## src/rtl/svm_pkg.sv

```systemverilog
// Shared types and helpers for the one-vs-one SVM classifier.
package svm_pkg;

  typedef enum logic [1:0] {
    IDLE   = 2'd0,
    MAC    = 2'd1,
    ARGMAX = 2'd2,
    DONE   = 2'd3
  } state_e;

  typedef struct packed {
    int unsigned i;
    int unsigned j;
  } pair_t;

  // Number of one-vs-one classifiers for n classes.
  function automatic int unsigned num_pair(input int unsigned n);
    return (n * (n - 1)) / 2;
  endfunction

  // Pair index p -> class pair (i,j), ordered (0,1),(0,2)..(0,n-1),(1,2)..
  function automatic pair_t pair_map(input int unsigned p, input int unsigned n);
    pair_t       r;
    int unsigned k;
    r = '0;
    k = 0;
    for (int unsigned a = 0; a < n; a++) begin
      for (int unsigned b = a + 1; b < n; b++) begin
        if (k == p) begin
          r.i = a;
          r.j = b;
        end
        k++;
      end
    end
    return r;
  endfunction

endpackage

```

## src/rtl/svm_pair_mac.sv

```systemverilog
// Accumulator for one pairwise decision: adds feat*weight per cycle and
// exposes the sign of the running sum including the current product.
module svm_pair_mac #(
  parameter int unsigned FEAT_W = 5,
  parameter int unsigned W_W    = 8,
  parameter int unsigned ACC_W  = 13
) (
  input  logic                    clk,
  input  logic                    rst_n,
  input  logic                    mac_en,
  input  logic                    load_en,
  input  logic signed [ACC_W-1:0] load_val,
  input  logic [FEAT_W-1:0]       feat,
  input  logic signed [W_W-1:0]   weight,
  output logic                    sum_neg_c
);

  localparam int unsigned PROD_W = FEAT_W + W_W + 1;

  logic signed [PROD_W-1:0] prod_c;
  logic signed [ACC_W-1:0]  prod_ext_c;
  logic signed [ACC_W-1:0]  sum_c;
  logic signed [ACC_W-1:0]  acc_d;
  logic signed [ACC_W-1:0]  acc_q;

  // Signed product of zero-extended feature, resized to the wrapping accumulator.
  always_comb begin
    prod_c     = PROD_W'($signed({1'b0, feat})) * PROD_W'(weight);
    prod_ext_c = ACC_W'(prod_c);
    sum_c      = acc_q + prod_ext_c;
    sum_neg_c  = sum_c[ACC_W-1];
    acc_d      = acc_q;
    if (mac_en) acc_d = sum_c;
    if (load_en) acc_d = load_val;
  end

  // Accumulator register.
  always_ff @(posedge clk or negedge rst_n) begin
    if (!rst_n) acc_q <= '0;
    else        acc_q <= acc_d;
  end

endmodule

```

## src/rtl/svm_ovo_seq.sv

```systemverilog
// Sequential one-vs-one linear SVM: one MAC per cycle, pairwise voting,
// then a per-class argmax scan. Optional macro SVM_VOTES_OUT_EN exports
// the final vote counts on out_votes.
module svm_ovo_seq
  import svm_pkg::*;
#(
  parameter int unsigned NUM_FEAT  = 6,
  parameter int unsigned FEAT_W    = 5,
  parameter int unsigned W_W       = 8,
  parameter int unsigned NUM_CLASS = 3,
  parameter int unsigned ACC_W     = 13,
  parameter logic [num_pair(NUM_CLASS)*NUM_FEAT*W_W-1:0] WEIGHTS = {
    8'h4E, 8'hFE, 8'h01, 8'h02, 8'hFF, 8'h01,
    8'h02, 8'hF2, 8'hF3, 8'hF8, 8'h0F, 8'hFB,
    8'hBD, 8'hFE, 8'hF8, 8'hFE, 8'h04, 8'hFA},
  parameter logic [num_pair(NUM_CLASS)*ACC_W-1:0] INTERCEPTS = {
    13'h1F5D, 13'h00BF, 13'h00DE}
) (
  input  logic                           clk,
  input  logic                           rst_n,
  input  logic                           in_valid,
  output logic                           in_ready,
  input  logic [NUM_FEAT*FEAT_W-1:0]     in_feat,
  output logic                           out_valid,
  input  logic                           out_ready,
  output logic [$clog2(NUM_CLASS)-1:0]   out_class
`ifdef SVM_VOTES_OUT_EN
  ,
  output logic [NUM_CLASS*$clog2(NUM_CLASS)-1:0] out_votes
`endif
);

  localparam int unsigned NUM_PAIR = num_pair(NUM_CLASS);
  localparam int unsigned CLS_W    = $clog2(NUM_CLASS);
  localparam int unsigned PAIR_W   = (NUM_PAIR > 1) ? $clog2(NUM_PAIR) : 1;
  localparam int unsigned FIDX_W   = (NUM_FEAT > 1) ? $clog2(NUM_FEAT) : 1;

  // Constant lookup tables unpacked from the flat parameters.
  logic signed [W_W-1:0]   wt_tab   [NUM_PAIR][NUM_FEAT];
  logic signed [ACC_W-1:0] icpt_tab [NUM_PAIR];
  logic [CLS_W-1:0]        pi_tab   [NUM_PAIR];
  logic [CLS_W-1:0]        pj_tab   [NUM_PAIR];

  for (genvar gp = 0; gp < NUM_PAIR; gp++) begin : g_pair
    localparam pair_t PM = pair_map(gp, NUM_CLASS);
    assign icpt_tab[gp] = INTERCEPTS[gp*ACC_W +: ACC_W];
    assign pi_tab[gp]   = CLS_W'(PM.i);
    assign pj_tab[gp]   = CLS_W'(PM.j);
    for (genvar gf = 0; gf < NUM_FEAT; gf++) begin : g_feat
      assign wt_tab[gp][gf] = WEIGHTS[(gp*NUM_FEAT+gf)*W_W +: W_W];
    end
  end

  state_e                              state_q, state_d;
  logic [NUM_FEAT-1:0][FEAT_W-1:0]     feat_reg_q, feat_reg_d;
  logic [FIDX_W-1:0]                   fidx_q, fidx_d;
  logic [PAIR_W-1:0]                   pair_q, pair_d;
  logic [CLS_W-1:0]                    cls_q, cls_d;
  logic [NUM_CLASS-1:0][CLS_W-1:0]     votes_q, votes_d;
  logic [CLS_W-1:0]                    best_cls_q, best_cls_d;
  logic [CLS_W-1:0]                    best_cnt_q, best_cnt_d;
  logic                                in_ready_q, in_ready_d;
  logic                                out_valid_q, out_valid_d;
  logic [CLS_W-1:0]                    out_class_q, out_class_d;
  logic                                mac_en_c, load_en_c, sum_neg_c;
  logic signed [ACC_W-1:0]             load_val_c;
  logic [CLS_W-1:0]                    scan_cnt_c;

  svm_pair_mac #(
    .FEAT_W (FEAT_W),
    .W_W    (W_W),
    .ACC_W  (ACC_W)
  ) u_mac (
    .clk       (clk),
    .rst_n     (rst_n),
    .mac_en    (mac_en_c),
    .load_en   (load_en_c),
    .load_val  (load_val_c),
    .feat      (feat_reg_q[fidx_q]),
    .weight    (wt_tab[pair_q][fidx_q]),
    .sum_neg_c (sum_neg_c)
  );

  // Next-state, sequencing counters, voting and argmax.
  always_comb begin
    state_d     = state_q;
    feat_reg_d  = feat_reg_q;
    fidx_d      = fidx_q;
    pair_d      = pair_q;
    cls_d       = cls_q;
    votes_d     = votes_q;
    best_cls_d  = best_cls_q;
    best_cnt_d  = best_cnt_q;
    out_valid_d = out_valid_q;
    out_class_d = out_class_q;
    mac_en_c    = 1'b0;
    load_en_c   = 1'b0;
    load_val_c  = icpt_tab[0];
    scan_cnt_c  = votes_q[cls_q];

    unique case (state_q)
      IDLE: begin
        if (in_valid) begin
          feat_reg_d = in_feat;
          load_en_c  = 1'b1;
          votes_d    = '0;
          fidx_d     = '0;
          pair_d     = '0;
          state_d    = MAC;
        end
      end
      MAC: begin
        mac_en_c = 1'b1;
        if (fidx_q == FIDX_W'(NUM_FEAT - 1)) begin
          // Sum complete for this pair: cast the vote and reload.
          if (sum_neg_c) votes_d[pj_tab[pair_q]] = votes_q[pj_tab[pair_q]] + CLS_W'(1);
          else           votes_d[pi_tab[pair_q]] = votes_q[pi_tab[pair_q]] + CLS_W'(1);
          load_en_c = 1'b1;
          fidx_d    = '0;
          if (pair_q == PAIR_W'(NUM_PAIR - 1)) begin
            load_val_c = icpt_tab[0];
            cls_d      = '0;
            best_cls_d = '0;
            best_cnt_d = '0;
            state_d    = ARGMAX;
          end else begin
            load_val_c = icpt_tab[pair_q + PAIR_W'(1)];
            pair_d     = pair_q + PAIR_W'(1);
          end
        end else begin
          fidx_d = fidx_q + FIDX_W'(1);
        end
      end
      ARGMAX: begin
        // Strictly greater keeps the lower index on ties.
        if (scan_cnt_c > best_cnt_q) begin
          best_cnt_d = scan_cnt_c;
          best_cls_d = cls_q;
        end
        if (cls_q == CLS_W'(NUM_CLASS - 1)) begin
          out_class_d = best_cls_d;
          out_valid_d = 1'b1;
          state_d     = DONE;
        end else begin
          cls_d = cls_q + CLS_W'(1);
        end
      end
      DONE: begin
        if (out_ready) begin
          out_valid_d = 1'b0;
          state_d     = IDLE;
        end
      end
      default: state_d = IDLE;
    endcase

    in_ready_d = (state_d == IDLE);
  end

  // State and datapath registers.
  always_ff @(posedge clk or negedge rst_n) begin
    if (!rst_n) begin
      state_q     <= IDLE;
      feat_reg_q  <= '0;
      fidx_q      <= '0;
      pair_q      <= '0;
      cls_q       <= '0;
      votes_q     <= '0;
      best_cls_q  <= '0;
      best_cnt_q  <= '0;
      in_ready_q  <= 1'b1;
      out_valid_q <= 1'b0;
      out_class_q <= '0;
    end else begin
      state_q     <= state_d;
      feat_reg_q  <= feat_reg_d;
      fidx_q      <= fidx_d;
      pair_q      <= pair_d;
      cls_q       <= cls_d;
      votes_q     <= votes_d;
      best_cls_q  <= best_cls_d;
      best_cnt_q  <= best_cnt_d;
      in_ready_q  <= in_ready_d;
      out_valid_q <= out_valid_d;
      out_class_q <= out_class_d;
    end
  end

  assign in_ready  = in_ready_q;
  assign out_valid = out_valid_q;
  assign out_class = out_class_q;

`ifdef SVM_VOTES_OUT_EN
  logic [NUM_CLASS-1:0][CLS_W-1:0] out_votes_q, out_votes_d;

  // Snapshot of the final votes, published together with the class.
  always_comb begin
    out_votes_d = out_votes_q;
    if (state_q == ARGMAX && state_d == DONE) out_votes_d = votes_q;
  end

  // Vote output register.
  always_ff @(posedge clk or negedge rst_n) begin
    if (!rst_n) out_votes_q <= '0;
    else        out_votes_q <= out_votes_d;
  end

  assign out_votes = out_votes_q;
`else
  // Vote counts stay internal to the argmax.
`endif

endmodule

```

## config.mk

```make
export PLATFORM = ihp-sg13g2
export DESIGN_NAME = svm_ovo_seq
export DESIGN_NICKNAME = d
export VERILOG_FILES = /design/src/rtl/svm_pkg.sv /design/src/rtl/svm_pair_mac.sv /design/src/rtl/svm_ovo_seq.sv
export SDC_FILE = /design/constraint.sdc
export NUM_CORES = 1
export LEC_CHECK = 0
export BUFFER_PORTS_ARGS = -buffer_cell sg13g2_buf_1
export CAP_MARGIN = 20
export CORE_ASPECT_RATIO = 1.5
export CORE_MARGIN = 20
export CORE_UTILIZATION = 45
export CTS_CLUSTER_SIZE = 6
export DETAILED_ROUTE_END_ITERATION = 12
export PLACE_DENSITY = 0.62
export SYNTH_ARGS = -nofsm -noshare
export SYNTH_HDL_FRONTEND = slang
export SYNTH_SLANG_ARGS = --single-unit
```

## constraint.sdc

```tcl
create_clock -name clk -period 3.9 [get_ports clk]
set_input_delay 0.39 -clock clk [delete_from_list [all_inputs] [get_ports clk]]
set_output_delay 0.39 -clock clk [all_outputs]
set_load 0.01 [all_outputs]
```

**Yosys cells after proc, flatten, opt, wreduce, memory -nomap -nowiden**

Cells that the tools add are included.

- Word-level logic and storage cells: 136
- Bits in registers: 66

- $mul: 1
- Bitwise operators: 3
- Equality and inequality tests: 14
- Order comparisons: 10
- Reductions and logical operators: 17
- Multiplexer cells: 66
- $add $sub $neg: 6

Operators with widths:

| kind | count |
|---|---|
| $bmux 48 s2 | 1 |
| $mux 48 | 2 |
| $mux 13 | 7 |
| $mux 2 | 22 |
| $bmux 13 s2 | 1 |
| $bmux 8 s3 | 1 |
| $bmux 2 s2 | 5 |
| $mux 6 | 3 |
| $mux 8 | 2 |
| $ne 2x2->1 const B | 8 |
| $pmux 2 s2 | 4 |
| $bmux 5 s3 | 1 |
| $add 13x13->13 | 1 |
| $mul 6x8->13 | 1 |
| $bwmux 6 | 2 |
| $pmux 6 s2 | 1 |
| $reduce_and 4->1 | 3 |
| $lt 2x3->1 const B | 3 |
| $reduce_and 3->1 | 3 |
| $add 2x1->2 const B | 4 |
| $demux 2 s2 | 2 |
| $eq 2x2->1 const B | 4 |
| $pmux 2 s4 | 1 |
| $reduce_bool 2->1 | 4 |
| 18 further kinds | 31 |

**Longest topological paths before layout**

- Depth in word-level cells: 12
- Depth in mapped cells: 30
- Gate-level depth less buffers: 22

**By module**

A second synthesis with hierarchy kept.

- Cells, all modules: 843
- Area total of the unflattened synthesis: 11250.0 um^2

By module, submodules not included:

| module | times used | cells an instance | area each (um^2) |
|---|---|---|---|
| svm_pair_mac | 1 | 540 | 5990.4 |
| svm_ovo_seq | 1 | 303 | 5259.6 |

**Worst setup path after synthesis**

No wires, ideal clock.

- Path type: register to register
- Start point: register fidx_q[1]
- End point: register votes_q[2] in the netlist's numbering
- Slack: 0.208 ns
- Required time: 3.778 ns
- Data arrival time: 3.570 ns
- Buffers on the path: 6
- Cell stages (with the launch flop): 28
- Period minus slack after synthesis: 3.692 ns
- Library setup time: 0.122 ns
- Cell sequence: dfrbpq_1 buf_16 buf_8 a21o_1 a221oi_1 buf_2 nand3_1 xnor2_1 xnor2_1 mux2_2 a221oi_1 or4_1 a21o_1 a22oi_1 or2_1 buf_8 a21o_1 a221oi_1 buf_1 a22oi_1 or4_1 a21oi_2 a221oi_1 or3_2 nand3_1 buf_4 xnor2_1 mux2_1

- Longest elaborated chain between the ends: 9
- Elaborated cells on any way between the ends: 14

RTL lines:

| element | line | source |
|---|---|---|
| start: declaration | svm_ovo_seq.sv:56 | `logic [FIDX_W-1:0] fidx_q, fidx_d;` |
| start signal: assignment | svm_ovo_seq.sv:177 | `fidx_q <= fidx_d;` |
| $not 3->4 (implied by the code) | svm_ovo_seq.sv:80 | `.weight (wt_tab[pair_q][fidx_q]),` |
| $bmux 8 s3 | svm_ovo_seq.sv:80 |  |
| $mux 8 (implied by the code) (2 in a row) | svm_ovo_seq.sv:80 |  |
| $mul 6x8->13 | svm_pair_mac.sv:28 | `prod_c = PROD_W'($signed({1'b0, feat})) * PROD_W'(weight);` |
| $add 13x13->13 | svm_pair_mac.sv:30 | `sum_c = acc_q + prod_ext_c;` |
| $mux 6 | svm_ovo_seq.sv:116 | `if (sum_neg_c) votes_d[pj_tab[pair_q]] = votes_q[pj_tab[pair_q]] + CLS_W'(1);` |
| $mux 6 | svm_ovo_seq.sv:114 | `if (fidx_q == FIDX_W'(NUM_FEAT - 1)) begin` |
| $pmux 6 s2 | svm_ovo_seq.sv:101 | `unique case (state_q)` |
| end signal: assignment | svm_ovo_seq.sv:180 | `votes_q <= votes_d;` |
| end: declaration | svm_ovo_seq.sv:59 | `logic [NUM_CLASS-1:0][CLS_W-1:0] votes_q, votes_d;` |

Several ways; a longest one is shown, not always the timed one. The select of a mux whose other input is x is not followed.
A chain may end at the register's enable or synchronous reset.

**Worst setup path in the final report**

- Start point: register fidx_q[2]
- End point: register votes_q[5] in the netlist's numbering

Same word-level chain as after synthesis.

==> results.yml <==
timing:
  rsz0062_at_grt: "yes"
  tightest_slew_ns: 0.539
  setup_viol: 0
  drv_fanout: 1
  fmax_mhz: 257
  skew_ns: 0.00847
  fin_crit_ns: 3.89
  slew_headroom: 0.785
  min_period_over_period: 0.999
  drv_slew: 0
  hold_viol: 0
routing:
  dr_wl_metal4_mm: 1.68
  vias: 6413
  routed_via_density: 6.54
  drc_errors: 0
  wl_metal3_mm: 8.88
  wl_metal2_mm: 13.3
  drtAntennaViolNets: 0
  first_pass_iters: 4
  drt-total-wl_mm: 23.9
  drt_iter0_drc: 366
  routedWlPerCell_um: 24.4
clocking:
  cts.sinks: 66
  ctsLongestPathBuffers: 2
  path_clk_slew_ns: 0.03
  cts_buffers: 17
  clkLatencyLatePin_ns: 0.30
  cts_tree: "done"
  root_buffer: "buf_8"
  cts.htree.levels: 4
synth:
  seq_area_frac_synth: 0.284
  syn_area_per_cell_um2: 13.4
  yosys.area_share.simple: 0.245
  synth-compound-area-share: 0.194
  syn_inst: 851
  ys_ff_latch: 66
  synthTopCellsByArea: "dfrbpq_1 28%, mux2_1 9.9%, xnor2_1 7.1%"
  synth_comb_area_leader: "simple AND/OR/NAND/NOR gates"
  syn_area_um2: 11400
  synth_area_leader_cell: "dfrbpq_1"
  synth_top_area_frac: 0.284
  syn-num-nets: 885
  synthXorXnorAreaFrac: 0.0892
  synth.area.mux_share: 0.102
  ys_top_cells_by_count: "84 x nand2_1, 82 x o21ai_1, 66 x dfrbpq_1"
  yosysWarnings: 1
  ys_dominant_reg_cell: "dfrbpq_1"
  yosysUniqueCellTypes: 40
  yosysMostFrequentCell: "nand2_1"
floorplan:
  die_h_um: 235
  dieArea_um2: 39900
  pin_count: 38
  rows: 50
  coreArea_um2: 24500
  tapCellCount: 0
  start_util: 0.465
  die_width_um: 170
worst_setup_path:
  setup.worst_path.end_class: "flip-flop"
  cp.required_ns: 4.07
  cp_max_fo: 7
  critPathLaunchType: "flip-flop"
  cp.arrival_ns: 4.06
  r2r_slack_ns: 0.005
  worstSetupPathType: "flip-flop to flip-flop"
grt:
  grt_start_max_net_pins: 17
  grt_pass1_vias: 5904
  track_usage: 0.0815
  overflow: 0
  antenna_found_initial: 0
  grt_pass1_wl_mm: 37.8
cells_and_area:
  register_area_um2: 3240
  multiInputGateArea_um2: 7300
  nNetsFinal: 1003
  drive_above_1_share: 0.0989
  instances_no_fill: 981
  areaGrowthSynthToFinish_pct: 14.4
  fillers: 1436
  insertedDiodeCount: 0
status:
  failed_checks: "fanout limit"
  status: "finished with violations"
placed_design:
  dp_hpwl_mm: 19.0
  io_buffers: 37
  place.gp.congestion: 0.545
  place_inst: 922
run:
  maxCapViolCount: 0
worst_hold_path:
  hold_class: "primary input to flip-flop"
[kinds of logic after synthesis]
group | after synthesis
flops | 66
buf+inv | 115
xor+xnor | 70
compound gates | 217
mux | 64
simple gates | 319
[layer usage]
metal | vias to the layer above | share of wire | track usage
Metal5 | - | 0 | 0
Metal4 | 0 | 0.070 | 0.00595
Metal3 | 287 | 0.37 | 0.104
Metal2 | 2895 | 0.56 | 0.231
Metal1 | 3231 | - | -
[flip-flops by register name, indices dropped and copies added, names as in the netlist, 2 cells and up]
register / flops
best_cls_q: 2
best_cnt_q: 2
cls_q: 2
feat_reg_q: 30
fidx_q: 3
out_class: 2
pair_q: 2
state_q: 2
u_mac.acc_q: 13
votes_q: 6
[final timing paths]
check,start,end,cells after the start
worst max-delay path,fidx_q[2],votes_q[5],27
worst min-delay path,out_ready,state_q[1],2
worst max register to register,fidx_q[2],votes_q[5],27
worst min register to register,best_cnt_q[1],best_cnt_q[1],2
max in group asynchronous,rst_n,feat_reg_q[11],4
min in group asynchronous,rst_n,best_cls_q[1],1
[metrics by stage]
step / area [um2] / utilization / hold slack (ns) / setup WS (ns) / setup TNS (ns)
final: 13000 / 0.532 / 0.266 / 0.00543 / 0
after global routing: 13000 / 0.532 / 0.260 / -0.238 / -1.56
after CTS: 12800 / 0.521 / 0.259 / 0.000205 / 0
after detailed placement: 11800 / 0.480 / 0.288 / -0.130 / -0.649
after global placement: 11800 / 0.480 / 0.277 / -0.0535 / -0.136
after floorplan: 11400 / - / 0.263 / 0.208 / 0
[repair_timing]
item                       4_1_cts  5_1_grt
pin swaps                       13       32
setup buffers                   12       16
setup endpoints to repair        8        9
gates cloned                     0        0
resized for setup               11       31
hold buffers                     0        0
[critical path: stages (launching register included)]
cell	delay, ns
dfrbpq_1	0.21
buf_8	0.10
nor2b_2	0.11
buf_8	0.11
a22oi_1	0.08
and2_1	0.13
nor2_2	0.10
xor2_1	0.20
buf_1	0.13
o21ai_1	0.06
mux2_2	0.16
a221oi_1	0.16
or4_1	0.16
a21o_1	0.12
a22oi_1	0.10
or2_2	0.19
a21o_1	0.12
a221oi_1	0.18
buf_2	0.14
and4_1	0.17
nor4_2	0.05
buf_2	0.10
a221oi_1	0.20
nor4_1	0.09
o21ai_1	0.08
and3_2	0.20
nand3_1	0.14
mux2_1	0.17
[final cells by class]
type / count / area share
sequential: 66 / 0.249
clock buffer: 17 / 0.0575
clock inverter: 14 / 0.00585
inverter: 43 / 0.0181
multi-input combinational: 670 / 0.561
timing repair buffer: 171 / 0.109
[placed cells by master (no fill, tap or decap), types with 3 or more instances in the layout]
master	synthesis	routed
nand2b_1	20	20
or2_1	15	14
nand2_1	84	76
o21ai_1	82	82
buf_16	1	16
and2_1	22	22
mux2_1	62	62
xor2_1	14	14
nor2_1	65	62
nor4_2	2	4
nand3_1	37	37
nor2_2	5	8
a22oi_1	31	31
buf_4	7	4
nor4_1	10	8
a21o_1	24	24
nor2b_2	2	3
nor2b_1	11	10
buf_2	12	21
buf_8	6	8
xnor2_1	56	56
a21oi_1	61	53
inv_1	43	56
and3_1	6	6
a21oi_2	1	9
nor3_1	16	16
nand2_2	3	11
nand4_1	4	4
dfrbpq_1	66	62
a221oi_1	17	17
or4_1	4	4
dfrbpq_2	0	4
buf_1	46	139
nand3b_1	5	5
Power is not shown: default switching activity piles up to over one toggle a cycle in this logic, so the estimate is an artifact.
